$ cat config.mk
export PLATFORM = ihp-sg13g2
export DESIGN_NAME = instr_decode_stage
export DESIGN_NICKNAME = d
export VERILOG_FILES = /design/src/rtl/instr_decode_stage.sv
export SDC_FILE = /design/constraint.sdc
export NUM_CORES = 1
export LEC_CHECK = 0
export BUFFER_PORTS_ARGS = -buffer_cell sg13g2_buf_2
export CAP_MARGIN = 5
export CORE_MARGIN = 24
export CORE_UTILIZATION = 30
export CTS_CLUSTER_DIAMETER = 100
export CTS_CLUSTER_SIZE = 6
export DETAILED_ROUTE_END_ITERATION = 10
export GPL_ROUTABILITY_DRIVEN = 0
export PLACE_DENSITY = 0.47
export REMOVE_ABC_BUFFERS = 1
export SETUP_SLACK_MARGIN = 0.1
export SYNTH_ARGS = -nofsm -noshare
export SYNTH_HDL_FRONTEND = slang
export SYNTH_SLANG_ARGS = --single-unit
$ cat constraint.sdc
create_clock -name clk -period 7.35 [get_ports clk]
set_clock_uncertainty 0.2 [all_clocks]
set_input_delay 2.205 -clock clk [delete_from_list [all_inputs] [get_ports clk]]
set_output_delay 2.205 -clock clk [all_outputs]
set_load 0.005 [all_outputs]
$ cat src/rtl/instr_decode_stage.sv
`default_nettype none
// ============================================================================
// Module   : instr_decode_stage
// Purpose  : Two-entry IF/ID buffer that splits MIPS words into fields, classifies
//            R/I/J format and builds the extended immediate at push time.
//            Define IDSTAGE_ILLEGAL_EN to add the per-entry illegal-opcode flag.
// Revision : 1.0  initial release
// ============================================================================
module instr_decode_stage #(
    parameter int DATA_W = 32,
    parameter int PC_W   = 32
) (
    input  logic              clk,
    input  logic              rst,
    input  logic              in_valid,
    output logic              in_ready,
    input  logic [31:0]       in_instr,
    input  logic [PC_W-1:0]   in_pc,
    input  logic              flush,
    output logic              out_valid,
    input  logic              out_ready,
    output logic [PC_W-1:0]   out_pc,
    output logic [5:0]        op,
    output logic [4:0]        rs,
    output logic [4:0]        rt,
    output logic [4:0]        rd,
    output logic [4:0]        shamt,
    output logic [5:0]        funct,
    output logic [15:0]       immi,
    output logic [25:0]       immj,
    output logic [DATA_W-1:0] imm_ext,
    output logic [1:0]        fmt,
`ifdef IDSTAGE_ILLEGAL_EN
    output logic              illegal,
`endif
    output logic [1:0]        occ
);

    localparam logic [1:0] c_FMT_R    = 2'd0;
    localparam logic [1:0] c_FMT_I    = 2'd1;
    localparam logic [1:0] c_FMT_J    = 2'd2;
    localparam logic [1:0] c_OCC_FULL = 2'd2;

    // ---------------- ingress decode ----------------
    logic [5:0]        w_in_op;
    logic [15:0]       w_in_immi;
    logic [1:0]        w_in_fmt;
    logic [DATA_W-1:0] w_in_imm_ext;

    assign w_in_op   = in_instr[31:26];
    assign w_in_immi = in_instr[15:0];

    always_comb begin
        w_in_fmt = c_FMT_I;
        if (w_in_op == 6'h00)
            w_in_fmt = c_FMT_R;
        else if (w_in_op == 6'h02 || w_in_op == 6'h03)
            w_in_fmt = c_FMT_J;
    end

    // Logical immediates zero-extend; lui places immi in the upper half of the
    // low word and sign-extends that 32-bit value into any wider datapath.
    always_comb begin
        w_in_imm_ext = DATA_W'($signed(w_in_immi));
        case (w_in_op)
            6'h0C, 6'h0D, 6'h0E: w_in_imm_ext = DATA_W'(w_in_immi);
            6'h0F:               w_in_imm_ext = DATA_W'($signed({w_in_immi, 16'h0000}));
            default:             w_in_imm_ext = DATA_W'($signed(w_in_immi));
        endcase
    end

`ifdef IDSTAGE_ILLEGAL_EN
    logic w_in_illegal;

    always_comb begin
        w_in_illegal = 1'b1;
        case (w_in_op)
            6'h00, 6'h02, 6'h03, 6'h04, 6'h05, 6'h06, 6'h07,
            6'h08, 6'h09, 6'h0A, 6'h0B, 6'h0C, 6'h0D, 6'h0E, 6'h0F,
            6'h20, 6'h21, 6'h23, 6'h24, 6'h25, 6'h28, 6'h29, 6'h2B:
                w_in_illegal = 1'b0;
            default:
                w_in_illegal = 1'b1;
        endcase
    end
`endif

    // ---------------- occupancy and pointers ----------------
    logic [1:0] r_occ;
    logic       r_wr_ptr;
    logic       r_rd_ptr;
    logic       w_push;
    logic       w_pop;

    // in_ready depends only on registered occupancy, never on out_ready.
    assign in_ready  = (r_occ != c_OCC_FULL);
    assign out_valid = (r_occ != 2'd0);
    assign w_push    = in_valid && in_ready && !flush;
    assign w_pop     = out_valid && out_ready && !flush;
    assign occ       = r_occ;

    always_ff @(posedge clk or posedge rst) begin
        if (rst) begin
            r_occ    <= 2'd0;
            r_wr_ptr <= 1'b0;
            r_rd_ptr <= 1'b0;
        end else if (flush) begin
            r_occ    <= 2'd0;
            r_wr_ptr <= 1'b0;
            r_rd_ptr <= 1'b0;
        end else begin
            if (w_push)
                r_wr_ptr <= ~r_wr_ptr;
            if (w_pop)
                r_rd_ptr <= ~r_rd_ptr;
            case ({w_push, w_pop})
                2'b10:   r_occ <= r_occ + 2'd1;
                2'b01:   r_occ <= r_occ - 2'd1;
                default: r_occ <= r_occ;
            endcase
        end
    end

    // ---------------- entry storage ----------------
    logic [31:0]       r_instr   [2];
    logic [PC_W-1:0]   r_pc      [2];
    logic [1:0]        r_fmt     [2];
    logic [DATA_W-1:0] r_imm_ext [2];

    always_ff @(posedge clk or posedge rst) begin
        if (rst) begin
            for (int i = 0; i < 2; i++) begin
                r_instr[i]   <= '0;
                r_pc[i]      <= '0;
                r_fmt[i]     <= c_FMT_R;
                r_imm_ext[i] <= '0;
            end
        end else if (w_push) begin
            r_instr[r_wr_ptr]   <= in_instr;
            r_pc[r_wr_ptr]      <= in_pc;
            r_fmt[r_wr_ptr]     <= w_in_fmt;
            r_imm_ext[r_wr_ptr] <= w_in_imm_ext;
        end
    end

`ifdef IDSTAGE_ILLEGAL_EN
    logic r_illegal [2];

    always_ff @(posedge clk or posedge rst) begin
        if (rst) begin
            r_illegal[0] <= 1'b0;
            r_illegal[1] <= 1'b0;
        end else if (w_push) begin
            r_illegal[r_wr_ptr] <= w_in_illegal;
        end
    end

    assign illegal = r_illegal[r_rd_ptr];
`endif

    // ---------------- head-entry outputs ----------------
    logic [31:0] w_head;

    assign w_head  = r_instr[r_rd_ptr];
    assign out_pc  = r_pc[r_rd_ptr];
    assign op      = w_head[31:26];
    assign rs      = w_head[25:21];
    assign rt      = w_head[20:16];
    assign rd      = w_head[15:11];
    assign shamt   = w_head[10:6];
    assign funct   = w_head[5:0];
    assign immi    = w_head[15:0];
    assign immj    = w_head[25:0];
    assign fmt     = r_fmt[r_rd_ptr];
    assign imm_ext = r_imm_ext[r_rd_ptr];

endmodule
`default_nettype wire
After elaboration in Yosys (flattened, before gate mapping)
Index checks and enable logic that the tools add are counted.
{"block": "word_totals", "reg_bits": 200, "out_inout_bits": 144}
{"block": "op_classes", "n_reduce_logical": 13, "n_bitwise": 4, "addsub": 2, "n_eq_ne": 9, "n_lt_le_gt_ge": 3, "muxes": 29}
{"operator": "$mux W32", "n": 10}
{"operator": "$bwmux W64", "n": 3}
{"operator": "$pmux W32 S2", "n": 1}
{"operator": "$demux W32 S1", "n": 1}
{"operator": "$eq A6 B4 Y1 const B", "n": 4}
{"operator": "$mux W2", "n": 7}
{"operator": "$eq A6 B2 Y1 const B", "n": 2}
{"operator": "$logic_not A6 Y1", "n": 1}
{"operator": "$reduce_bool A2 Y1", "n": 3}
{"operator": "$logic_and A1 B1 Y1", "n": 5}
{"operator": "$bwmux W4", "n": 1}
{"operator": "$ge A2 B2 Y1 const B", "n": 2}
{"operator": "$mux W1", "n": 4}
{"operator": "$not A1 Y2", "n": 2}
{"operator": "$pmux W2 S2", "n": 1}
{"operator": "$reduce_bool A3 Y1", "n": 1}
{"operator": "$reduce_or A3 Y1", "n": 1}
{"operator": "$add A2 B1 Y2 const B", "n": 1}
{"operator": "$demux W2 S1", "n": 1}
{"operator": "$eq A2 B1 Y1 const B", "n": 1}
{"operator": "$eq A2 B2 Y1 const B", "n": 1}
{"operator": "$lt A2 B1 Y1 const B", "n": 1}
{"operator": "$ne A2 B2 Y1 const B", "n": 1}
{"operator": "$not A1 Y1", "n": 2}
{"operator": "3 further kinds", "n": 3}

Depth between registers and ports, before layout
Gate-level depths: netlist of run 1.
{"block": "logic_depth", "ltp_word": 6, "depth_mapped": 8, "mapped_depth_nobuf": 5}

Least setup slack after synthesis of run 1
OpenSTA, ideal clock, no wires.
{"block": "synth_path", "path_type": "register to output", "start": "register r_rd_ptr", "end": "output port immi[0]", "path_buffers": 4, "stages_incl_launch_ff": 6, "t_required_ns": 4.945, "slack_ns": 4.103, "t_arrival_ns": 0.842, "cell_sequence": "dfrbpq_1 buf_2 buf_2 buf_2 mux2_1 buf_1"}
{"block": "synth_via", "elab_chain_cells": 4}
{"item": "from (decl)", "line_no": "91", "rtl": "logic r_rd_ptr;"}
{"item": "from (signal assigned)", "line_no": "115", "rtl": "r_rd_ptr <= ~r_rd_ptr;"}
{"item": "$not A1 Y2 (implied by the code)", "line_no": "164", "rtl": "assign w_head = r_instr[r_rd_ptr];"}
{"item": "$mux W32 (implied by the code) (3 in a row)", "line_no": "164"}
{"item": "to (decl)", "line_no": "29", "rtl": "output logic [15:0] immi,"}
Every way passes these cells. The select of a mux whose other input is x is not followed.

Worst setup path after layout of run 1
{"block": "layout_path", "start": "register r_rd_ptr", "end": "output port funct[2]"}
{"block": "layout_via", "elab_chain_cells": 4}
{"item": "$not A1 Y2 (implied by the code)", "line_no": "164"}
{"item": "$mux W32 (implied by the code) (3 in a row)", "line_no": "164"}
{"item": "to (decl)", "line_no": "28", "rtl": "output logic [5:0] funct,"}
Every way passes these cells. The select of a mux whose other input is x is not followed.

==> results.tsv, run 1 <==
metric	value	unit
status	complete, but fails checks	
violations	max-fanout violations	
synth_top_area_frac	0.575	
well_tap_count	0	
setup_viol	0	
maxCapViolCount	0	
grt_max_degree	17	
ys_types	31	
wl_metal3	17100	µm
pin_count	213	
placed_area	0.0183	mm²
drt-metal2-wl	18400	µm
ir_drop	1.41	mV
vias	6028	
rows	62	
crit_path_start	r_rd_ptr	
synthesis.area	0.0170	mm²
r2r_setup_slack	5.23	ns
synth_area_leader_cell	dfrbpq_1	
crit_path_max_fanout	8	
finalCritPeriodShare	0.630	
final_area	0.0198	mm²
wl	35500	µm
grt_pass1_wl	52300	µm
wl_metal4	11	µm
p_leak	2.38	µW
layout.cells.non_filler	994	
ctsResizeCount	0	
power.density	174	mW/mm²
clk_latency	0.37	ns
numClockSinks	200	
path_cells	buf_1 > buf_1 > buf_1 > buf_1 > buf_1 > mux2_1 > buf_2	
clockBufferDepth	3	
whs	0.0824	ns
start_util	0.305	
rsz0062_at_grt	false	
hold_path.class	flip-flop to flip-flop	
ys_seq_area_frac	0.575	
synth_warnings	1	
cpMaxStageDelayCell	dfrbpq_1	
worstSetupPathType	flip-flop to output port	
final-hold-violation-count	0	
required	4.95	ns
ant_nets	0	
utilization	0.355	
synth_seq_cells	200	
fin_tns_setup	0	ns
grt_remaining_overflow	0	
ctsHoldBuffers	0	
ys_top_cells_by_area	dfrbpq_1 58%, mux2_1 24%, nand2_1 3.8%, o21ai_1 3.8%, buf_8 3.3%	
dpl.hpwl	27100	µm
worst_slew_pin_slew	0.398	ns
cts_root_buf	buf_8	
track_usage	0.0563	
antenna_found_initial	0	
cp.buffers_inverters	6	
die_x	286	µm
avgViaCountPerCell	6.06	
min-delay-start	r_instr[47]	
htree_levels	5	
final_cell_mix	221 x mux2_1, 212 x buf_2, 200 x dfrbpq_1	
drc_errors	0	
drv_fanout	1	
portBuffers	212	
drive_gt1_frac	0.283	
start_kind	flip-flop	
layout_commonest_cell	mux2_1	
areaGrowthSynthToFinish	16.3	%
post-route-min-period	4.63	ns
timing.final.max_slew_violations	0	
dieArea	0.0820	mm²
worst_r2r_startpoint	occ[1]	
numCtsBuffers	49	
fmax	0.216	GHz
fin_nets	1057	
cp_top_family	buffers and inverters	
wire_per_inst	35.7	µm
core	0.0558	mm²
post_cts.repair.setup_buffers	0	
drt_iter0_drc	174	
crit_path_max_incr_delay	0.27	ns
dr.pass1.iters	4	
grt_pass1_vias	6858	
dp.cells	937	
syn-instance-count	725	
diodes	0	
relSlewSlack	0.841	
clk_pin_slew	0.03	ns
critPathArrivalTime	2.22	ns
syn_avg_cell_area	23.5	µm²
cts_tree	built	
die_h	286	µm
critPathMostFrequentCell	buf_1	
end_kind	output port	
## power breakdown
part	internal [µW]	switching, µW
Sequential	1840	91.7
Combinational	308	212
Clock	650	346
Total	2790	649
## final cells by class
type / instances / area, µm²
clock buffers: 49 / 1500
clock inverters: 8 / 43.5
fillers: 3522 / 36000
inverters: 5 / 34.5
multi-input cells: 429 / 5860
flip-flops and latches: 200 / 9800
repair buffers: 303 / 2580
## cell usage after synthesis, drive strengths merged
library cell and instances:
nor2 7, nand4 2, nor4 1, and4 1, buf 91, dfrbpq 200
or2 1, nand2 90, and2 2, a21oi 19, nand3 2, xor2 1
mux2 224, nor2b 1, nand3b 1, and3 1, nor3 1, or4 1
o21ai 72, nand2b 1, xnor2 1, inv 5
## metrics by stage
| step | worst slack [ns] | total power, µW |
|---|---|---|
| after global placement | 3.10 | 2480 |
| final | 2.72 | 3450 |
| after CTS | 2.63 | 3490 |
| after detailed placement | 3.05 | 2480 |
| after global routing | 2.46 | 3600 |
| after floorplan | -0.161 | 2260 |
## kinds of logic (layout without fill, tap and decap cells)
family	count (synthesis)	after routing	share of synthesized area
XOR/XNOR	2	2	0.00170
multiplexers	224	224	0.239
flip-flops	200	200	0.575
buffers and inverters	96	365	0.0810
AND/OR/NAND/NOR	112	112	0.0513
AO/OA/AOI/OAI	91	91	0.0520
## state kept, by name (all words and copies together), names as in the netlist
name / count
r_instr: 64
r_rd_ptr: 1
r_imm_ext: 64
occ: 2
r_fmt: 4
r_wr_ptr: 1
r_pc: 64
## layer usage
metal   GRT usage  up-vias  part of all wire
Metal1          -     3173                 -
Metal4          0        0           0.00031
Metal2      0.130     2851              0.52
Metal3     0.0981        4              0.48
Metal5          0        -                 0
## worst min-delay path: cells and delay by family, from the launching register on
kind,cells,cell delay [ns]
DFF,1,0.18
AOI/OAI and AO/OA,1,0.04
and+or+nand+nor,1,0.04
## path summary, 6_finish.rpt
kind | to | depth (start not counted)
max | funct[2] | 7
min reg2reg | r_instr[47] | 2
min | r_instr[47] | 2
max in group asynchronous | r_pc[57] | 7
min in group asynchronous | r_pc[16] | 2
max reg2reg | r_instr[16] | 8
No activity file was read; power rests on OpenSTA's default activity.
==> run 2: changes to the inputs <==
==> constraint.sdc (replaced) <==
create_clock -name clk -period 4.7 [get_ports clk]
set_clock_uncertainty 0.2 [all_clocks]
set_input_delay 1.41 -clock clk [delete_from_list [all_inputs] [get_ports clk]]
set_output_delay 1.41 -clock clk [all_outputs]
set_load 0.005 [all_outputs]
==> run 2 against run 1 <==
  * The run still ends with max-fanout violations unresolved
  * Clock-buffer cell count unchanged
  * Design area up 0.10%
  * Non-clock buffer count up 2
  * Sequential power rose by 56%
  * Via count is 1.6% lower
  * Final cell count grew 0.20%
  * Largest cell class unchanged
==> results.tsv, run 2 (synthesis gave the netlist of run 1 again) <==
metric	value	unit	change
status	complete, but fails checks		
violations	max-fanout violations		
fmax	0.293	GHz	
p_int	4370	µW	+56%
worst_slew_pin_slew	0.771	ns	+0.374 ns
rsz0062_at_grt	false		
setup_viol	0		unchanged
critPathArrivalTime	1.81	ns	-0.41 ns
diodes	0		unchanged
p_switching	1010	µW	+56%
ir_drop	2.49	mV	+77%
ctsHoldBuffers	0		unchanged
drc_errors	0		unchanged
swShare	0.188		-0.000548
die_x	286	µm	unchanged
reg.largest.list	r_imm_ext (64), r_instr (64), r_pc (64)		
cts_tree	built		
clk_pin_slew	0.03	ns	about the same
layout.cells.non_filler	996		+0.20%
dp.cells	939		+0.21%
whs	0.0790	ns	-0.00343 ns
relSlewSlack	0.692		-0.149
rows	62		unchanged
wire_per_inst	35.5	µm	-0.51%
maxCapViolCount	0		unchanged
multiInputGateArea	0.00586	mm²	unchanged
final-seq-area	0.00980	mm²	unchanged
grt_max_degree	17		unchanged
well_tap_count	0		unchanged
avgViaCountPerCell	5.96		-1.8%
pre_cts_slack	1.36	ns	-1.69 ns
pin_count	213		unchanged
grt_pass1_vias	6921		+0.92%
dieArea	0.0820	mm²	unchanged
required	3.09	ns	-1.86 ns
ant_nets	0		unchanged
holdPathStages	2		unchanged
grt_remaining_overflow	0		unchanged
fill_cells	3506		-0.45%
setup_ws	1.28	ns	-1.44 ns
antenna_found_initial	0		unchanged
crit_path_max_fanout	8		unchanged
clockPowerShare	0.288		about the same
final_cell_mix	221 x mux2_1, 215 x buf_2, 200 x dfrbpq_1		
drv_fanout	1		unchanged
track_usage	0.0566		+0.000279
cts_root_buf	buf_8		
hold_path.class	flip-flop to flip-flop		
htree_levels	5		unchanged
worstSetupPathType	flip-flop to output port		
core	0.0558	mm²	unchanged
grt_pass1_wl	52400	µm	+0.17%
dr.pass1.iters	4		unchanged
numClockSinks	200		unchanged
end_kind	output port		
die_h	286	µm	unchanged
finalCritPeriodShare	0.727		
numCtsBuffers	49		unchanged
r2r_cells	7		-1
combPwrFrac	0.152		about the same
start_util	0.305		unchanged
layout_commonest_cell	mux2_1		
final-hold-violation-count	0		unchanged
portBuffers	212		unchanged
power.density	271	mW/mm²	+56%
dpl.hpwl	27200	µm	+0.47%
p_seq_frac	0.560		about the same
post-route-min-period	3.42	ns	
fin_nets	1059		+0.19%
areaGrowthSynthToFinish	16.5	%	
finalPower	5390	µW	+56%
post_cts.repair.setup_buffers	0		unchanged
clk_latency	0.37	ns	about the same
drt_iter0_drc	198		+14%
p_leak	2.38	µW	about the same
vias	5932		-1.6%
clockBufferDepth	3		unchanged
start_kind	flip-flop		
ctsResizeCount	0		unchanged
timing.final.max_slew_violations	0		unchanged
drive_gt1_frac	0.285		+0.00244
wl	35400	µm	-0.31%
[run 2: critical path: stages, from the launching register on]
cell	delay, ns
dfrbpq_1	0.28
buf_1	0.27
buf_1	0.26
buf_1	0.28
mux2_1	0.25
buf_2	0.09
[run 2: through the flow]
stage | area, µm² | setup TNS [ns] | utilization
final | 19800 | 0 | 0.356
after global routing | 19800 | 0 | 0.356
after CTS | 19800 | 0 | 0.356
after detailed placement | 18300 | 0 | 0.328
after global placement | 18300 | 0 | 0.328
after floorplan | 15700 | -289.39 | -
[run 2: worst paths after layout]
path	startpoint	end	slack [ns]
worst min register to register	r_imm_ext[33]	r_imm_ext[33]	0.08
max in group asynchronous	rst	r_instr[12]	2.18
worst max register to register	occ[1]	r_pc[5]	2.61
min in group asynchronous	rst	r_pc[11]	1.18
worst max-delay path	r_rd_ptr	imm_ext[18]	1.28
worst min-delay path	r_imm_ext[33]	r_imm_ext[33]	0.08
[run 2: layout make-up]
class / instances / share of cell area
flip-flops and latches: 200 / 0.494
repair buffers: 305 / 0.131
clock buffers: 49 / 0.0758
multi-input cells: 429 / 0.295
inverters: 5 / 0.00174
clock inverters: 8 / 0.00219
[run 2: routing by layer]
layer | wire, µm | track usage
Metal5 | 0 | 0
Metal4 | 11 | 0
Metal3 | 16600 | 0.0974
Metal2 | 18800 | 0.132
[run 2: power groups by stage]
stage / registers [µW] / clock network [µW] / logic, µW
after detailed placement: 3040 / 0 / 845
after global placement: 3040 / 0 / 838
after global routing: 3050 / 1660 / 919
final: 3010 / 1550 / 820
after CTS: 3020 / 1580 / 848
after floorplan: 3030 / 0 / 511
